===== config.mk =====
export PLATFORM = ihp-sg13g2
export DESIGN_NAME = mem_access_unit
export DESIGN_NICKNAME = d
export VERILOG_FILES = /design/src/rtl/mem_access_unit.sv
export SDC_FILE = /design/constraint.sdc
export NUM_CORES = 1
export LEC_CHECK = 0
export ABC_AREA = 0
export BUFFER_PORTS_ARGS = -buffer_cell sg13g2_buf_2
export CORE_ASPECT_RATIO = 0.75
export CORE_MARGIN = 18
export CORE_UTILIZATION = 53
export DETAILED_ROUTE_END_ITERATION = 10
export PLACE_DENSITY = 0.93
export SLEW_MARGIN = 20
export SYNTH_ARGS = -nofsm -noshare
export SYNTH_HDL_FRONTEND = slang
export SYNTH_SLANG_ARGS = --single-unit
export TNS_END_PERCENT = 1

===== constraint.sdc =====
create_clock -name clk -period 1.3 [get_ports clk]
set_input_delay 0.13 -clock clk [delete_from_list [all_inputs] [get_ports clk]]
set_output_delay 0.13 -clock clk [all_outputs]
set_load 0.1 [all_outputs]

===== src/rtl/mem_access_unit.sv =====
// mem_access_unit: memory-stage load/store sequencer between the M stage and a
// 32-bit word-addressed data memory with a valid/ready handshake. Stores are
// narrowed into replicated byte lanes with byte enables; loads are extracted
// from the returned word and zero/sign-extended. Misalignment, reserved size
// and timeout are reported through resp_err.
module mem_access_unit #(
    parameter int unsigned TIMEOUT = 255
) (
    input  logic        clk,
    input  logic        reset,
    input  logic        req_valid,
    output logic        req_ready,
    input  logic        req_we,
    input  logic [1:0]  req_size,
    input  logic        req_sign,
    input  logic [31:0] req_addr,
    input  logic [31:0] req_wdata,
    output logic        resp_valid,
    output logic [31:0] resp_rdata,
    output logic        resp_err,
    output logic        mem_valid,
    input  logic        mem_ready,
    output logic        mem_we,
    output logic [31:0] mem_addr,
    output logic [3:0]  mem_be,
    output logic [31:0] mem_wdata,
    input  logic        mem_rvalid,
    input  logic [31:0] mem_rdata
);

    typedef enum logic [1:0] {
        IDLE   = 2'd0,
        ISSUE  = 2'd1,
        WAIT_R = 2'd2,
        RESP   = 2'd3
    } state_t;

    state_t      state_q, state_d;
    logic        we_q, we_d;
    logic [1:0]  size_q, size_d;
    logic        sign_q, sign_d;
    logic [1:0]  off_q, off_d;
    logic [29:0] waddr_q, waddr_d;
    logic [3:0]  be_q, be_d;
    logic [31:0] wdata_q, wdata_d;
    logic [15:0] cnt_q, cnt_d;
    logic [31:0] rdata_q, rdata_d;
    logic        err_q, err_d;

    logic        bad_req;
    logic [3:0]  be_in;
    logic [31:0] wdata_in;
    logic [7:0]  ld_byte;
    logic [15:0] ld_half;
    logic [31:0] ld_ext;
    logic        timeout_hit;

    // Decode the incoming request: legality, byte enables and lane-replicated data.
    always_comb begin
        bad_req  = (req_size == 2'b11)
                 | ((req_size == 2'b01) & req_addr[0])
                 | ((req_size == 2'b10) & (req_addr[1:0] != 2'b00));
        be_in    = 4'b1111;
        wdata_in = req_wdata;
        case (req_size)
            2'b00: begin
                be_in    = 4'b0001 << req_addr[1:0];
                wdata_in = {4{req_wdata[7:0]}};
            end
            2'b01: begin
                be_in    = req_addr[1] ? 4'b1100 : 4'b0011;
                wdata_in = {2{req_wdata[15:0]}};
            end
            default: begin
                be_in    = 4'b1111;
                wdata_in = req_wdata;
            end
        endcase
    end

    // Extract the addressed field from the returned word and extend it.
    always_comb begin
        ld_byte = mem_rdata[7:0];
        case (off_q)
            2'd0:    ld_byte = mem_rdata[7:0];
            2'd1:    ld_byte = mem_rdata[15:8];
            2'd2:    ld_byte = mem_rdata[23:16];
            default: ld_byte = mem_rdata[31:24];
        endcase
        ld_half = off_q[1] ? mem_rdata[31:16] : mem_rdata[15:0];
        case (size_q)
            2'b00:   ld_ext = {{24{sign_q & ld_byte[7]}}, ld_byte};
            2'b01:   ld_ext = {{16{sign_q & ld_half[15]}}, ld_half};
            default: ld_ext = mem_rdata;
        endcase
    end

    // Count reaches TIMEOUT at the end of the current cycle.
    always_comb begin
        timeout_hit = (({16'd0, cnt_q} + 32'd1) >= 32'(TIMEOUT));
    end

    // Next-state, request capture, timeout counter and response capture.
    always_comb begin
        state_d = state_q;
        we_d    = we_q;
        size_d  = size_q;
        sign_d  = sign_q;
        off_d   = off_q;
        waddr_d = waddr_q;
        be_d    = be_q;
        wdata_d = wdata_q;
        cnt_d   = cnt_q;
        rdata_d = rdata_q;
        err_d   = err_q;
        case (state_q)
            IDLE: begin
                cnt_d = '0;
                if (req_valid) begin
                    we_d    = req_we;
                    size_d  = req_size;
                    sign_d  = req_sign;
                    off_d   = req_addr[1:0];
                    waddr_d = req_addr[31:2];
                    be_d    = be_in;
                    wdata_d = wdata_in;
                    rdata_d = '0;
                    err_d   = bad_req;
                    state_d = bad_req ? RESP : ISSUE;
                end
            end
            ISSUE: begin
                cnt_d = cnt_q + 16'd1;
                if (mem_ready) begin
                    state_d = we_q ? RESP : WAIT_R;
                end else if (timeout_hit) begin
                    err_d   = 1'b1;
                    state_d = RESP;
                end
            end
            WAIT_R: begin
                cnt_d = cnt_q + 16'd1;
                if (mem_rvalid) begin
                    rdata_d = ld_ext;
                    state_d = RESP;
                end else if (timeout_hit) begin
                    err_d   = 1'b1;
                    state_d = RESP;
                end
            end
            default: begin
                state_d = IDLE;
            end
        endcase
    end

    // State and datapath registers with asynchronous active-low reset.
    always_ff @(posedge clk or negedge reset) begin
        if (!reset) begin
            state_q <= IDLE;
            we_q    <= 1'b0;
            size_q  <= '0;
            sign_q  <= 1'b0;
            off_q   <= '0;
            waddr_q <= '0;
            be_q    <= '0;
            wdata_q <= '0;
            cnt_q   <= '0;
            rdata_q <= '0;
            err_q   <= 1'b0;
        end else begin
            state_q <= state_d;
            we_q    <= we_d;
            size_q  <= size_d;
            sign_q  <= sign_d;
            off_q   <= off_d;
            waddr_q <= waddr_d;
            be_q    <= be_d;
            wdata_q <= wdata_d;
            cnt_q   <= cnt_d;
            rdata_q <= rdata_d;
            err_q   <= err_d;
        end
    end

    // Outputs decoded from state and gated registers, so reset zeroes them at once.
    always_comb begin
        req_ready  = (state_q == IDLE);
        mem_valid  = (state_q == ISSUE);
        mem_we     = mem_valid & we_q;
        mem_addr   = mem_valid ? {waddr_q, 2'b00} : '0;
        mem_be     = mem_valid ? be_q : '0;
        mem_wdata  = mem_valid ? wdata_q : '0;
        resp_valid = (state_q == RESP);
        resp_rdata = resp_valid ? rdata_q : '0;
        resp_err   = resp_valid & err_q;
    end

endmodule


==> flow_metrics.env <==
export IMPL_place_area_sq_um=17400
export IMPL_rsz0062_at_grt="true"
export IMPL_powerDensity_nw_per_um2=1260
export IMPL_muxShareOfSynthArea_pct=10.7
export IMPL_cts_tree="built"
export IMPL_ys_warn_count=1
export IMPL_hold_depth=2
export IMPL_slew_headroom_pct=85.9
export IMPL_synth_area_sq_um=11800
export IMPL_yosysTopAreaCell="dfrbpq_1"
export IMPL_clk_latency_ns=0.38
export IMPL_start_util_pct=53.5
export IMPL_reg2reg_from="state_q[1]"
export IMPL_die_y_um=165
export IMPL_fp_dieW_um=209
export IMPL_synth_top_area_share_pct=50.9
export IMPL_cts_buffers=49
export IMPL_ant_nets=0
export IMPL_synth_common_cells="123 x dfrbpq_1, 112 x and2_1, 68 x mux2_1"
export IMPL_r2r_end="rdata_q[25]"
export IMPL_antenna_found_initial=0
export IMPL_ys_ff_latch=123
export IMPL_r2r_worst_path_cells=7
export IMPL_worstPathArrival_ns=1.70
export IMPL_grt_pass1_vias=8145
export IMPL_syn_inst=694
export IMPL_violations="fanout limit, setup timing"
export IMPL_dp_hpwl_mm=26.7
export IMPL_yosysMostFrequentCell="dfrbpq_1"
export IMPL_rows=34
export IMPL_grt_max_degree=17
export IMPL_layout_drive_gt1_share_pct=38.8
export IMPL_fin_util_pct=93.9
export IMPL_critPathRequiredTime_ns=1.54
export IMPL_worst_slew_pin_slew_ns=0.354
export IMPL_vias=8879
export IMPL_drt_iter0_markers=1383
export IMPL_max_vdd_ir_drop_uv=16000
export IMPL_die_area_sq_um=34500
export IMPL_postLayoutSetupSlackWorst_ns=-0.155
export IMPL_leakage_nw=445
export IMPL_synth_main_ff_cell="dfrbpq_1"
export IMPL_grt_overflow=0
export IMPL_core_area_sq_um=22100
export IMPL_finish_instance_area_sq_um=20800
export IMPL_netlist_top_cells_area="dfrbpq_1 51%, mux2_1 10%, and2_1 8.6%"
export IMPL_path_class="reg2reg"
export IMPL_cts_root_buf="buf_8"
export IMPL_finClkSkew_ns=0.00967
export IMPL_layout_area_overhead_vs_synth_pct=75.6
export IMPL_critPathCapture="rdata_q[25]"
export IMPL_fin_crit_ns=1.45
export IMPL_globalplace_congestion=0.609
export IMPL_hold_viol=0
export IMPL_floorplan_tapcells=0
export IMPL_drt_vias_per_instance=8.27
export IMPL_grt_pass1_wl_mm=73.5
export IMPL_clk_pin_slew_worst_paths_ns=0.03
export IMPL_grtUsageTotal_pct=20.1
export IMPL_syn_avg_cell_area_sq_um=17.1
export IMPL_fmax_mhz=687
export IMPL_wirelength_mm=59.3
export IMPL_port_buffers=207
export IMPL_boundaryPins=210
export IMPL_clockBufferDepth=3
export IMPL_htreeDepth=5
export IMPL_outcome="finished, violations left"
export IMPL_yosys_area_share_simple_pct=21.8
export IMPL_finalSetupViolCount=132
export IMPL_n_antenna_cell=0
export IMPL_drc=0
export IMPL_yosysSeqAreaShare_pct=50.9
export IMPL_maxCapViolCount=0
export IMPL_drtPass1Iterations=5
export IMPL_r2r_setup_slack_ns=-0.15
export IMPL_period_share_pct=112
export IMPL_end_kind="flop"
export IMPL_crit_path_start_kind="flop"
export IMPL_drv_fanout=1
export IMPL_avgRoutedWirePerCell_um=55.3
export IMPL_cp_startpoint="state_q[1]"
export IMPL_layout_nets=1175
export IMPL_cts_sinks=123
export IMPL_hold_class="in2reg"
export IMPL_synth_xor_area_share_pct=0.613
export IMPL_ys_types=34
export IMPL_path_max_fanout=8
export IMPL_synth_compound_area_share_pct=11.1
export IMPL_synth_comb_area_leader="simple AND/OR/NAND/NOR gates"
export IMPL_final_max_slew_viol_count=0
-- sequential cells by signal (all words and copies together), names as in the netlist --
name     count
size_q       2
we_q         1
sign_q       1
be_q         4
wdata_q     32
rdata_q     32
state_q      2
waddr_q     30
cnt_q       16
err_q        1
off_q        2
-- logic make-up (layout without fill, tap and decap cells) --
logic type,count (synthesis),count (layout)
xor+xnor,5,5
mux,69,69
other cells,1,2
compound gates,134,134
flops,123,123
simple gates,292,292
buf+inv,70,448
-- cells in the final DEF (no fill, tap or decap), types with 7 or more instances in the layout --
cell	synthesis	routed
a21oi_1	39	37
a221oi_1	7	7
a22oi_1	29	29
and2_1	112	19
and2_2	0	93
buf_1	29	68
buf_16	0	113
buf_2	25	123
buf_4	0	8
buf_8	2	58
dfrbpq_1	123	117
dlygate4sd3_1	0	59
inv_1	13	17
mux2_1	68	68
nand2_1	67	65
nand2b_1	12	11
nand3_1	9	9
nand4_1	8	8
nor2_1	24	22
nor2b_1	29	28
nor3_1	8	8
o21ai_1	55	55
-- how the worst min path moves through the flow --
stage            startpoint          end
2_1_floorplan         reset      be_q[0]
3_3_place_gp    wdata_q[14]  wdata_q[14]
3_5_place_dp    wdata_q[14]  wdata_q[14]
4_1_cts        mem_rdata[8]   rdata_q[8]
5_1_grt        req_wdata[0]   wdata_q[0]
6_report       req_wdata[0]   wdata_q[0]
-- what timing repair did --
action	4_1_cts	5_1_grt
hold endpoints to repair	58	2
endpoints found under the setup margin	108	162
pin swaps	8	11
setup buffers	7	6
resized for setup	120	55
hold buffers	57	2
-- final cells by class --
cell class              count  area (sq um)
clock buffers              49          1500
clock inverters             5          27.2
fillers                   354          1350
inverters                  14          87.1
multi-input cells         500          5450
flip-flops and latches    123          6040
tie cells                   2          14.5
repair buffers            380          7680
-- per-layer routing --
layer   up-vias  track usage [%]  wire (um)
Metal1     3228                -          -
Metal2     4226             48.9      24400
Metal3     1284             26.7      21200
Metal4      141             8.15      12900
Metal5        -            0.205        779
-- critical path: stages, from the launching register on --
cell	delay, ns
dfrbpq_2	0.23
buf_1	0.13
nand3b_1	0.28
nor2_2	0.19
nand4_1	0.17
buf_4	0.12
buf_2	0.13
nand2_1	0.08
-- where the power goes --
| group | switching [mW] | internal (mW) |
|---|---|---|
| clock | 1.87 | 3.66 |
| sequential | 1.03 | 7.36 |
| combinational | 6.82 | 5.54 |
-- through the flow --
| step | std cells | setup TNS, ns | total power, mW | worst slack [ns] | hold slack (ns) |
|---|---|---|---|---|---|
| after CTS | 1065 | -2.32 | 24.5 | -0.0526 | 0.00421 |
| after global routing | 1073 | -13.29 | 26.6 | -0.169 | -0.0113 |
| after floorplan | 695 | -0.0817 | 13.4 | -0.00908 | 0.227 |
| final | 1073 | -10.50 | 26.3 | -0.155 | 0.00371 |
| after global placement | 947 | 0 | 17.6 | 0.164 | 0.272 |
| after detailed placement | 947 | 0 | 18.0 | 0.0929 | 0.278 |
No activity file was read; power rests on OpenSTA's default activity.
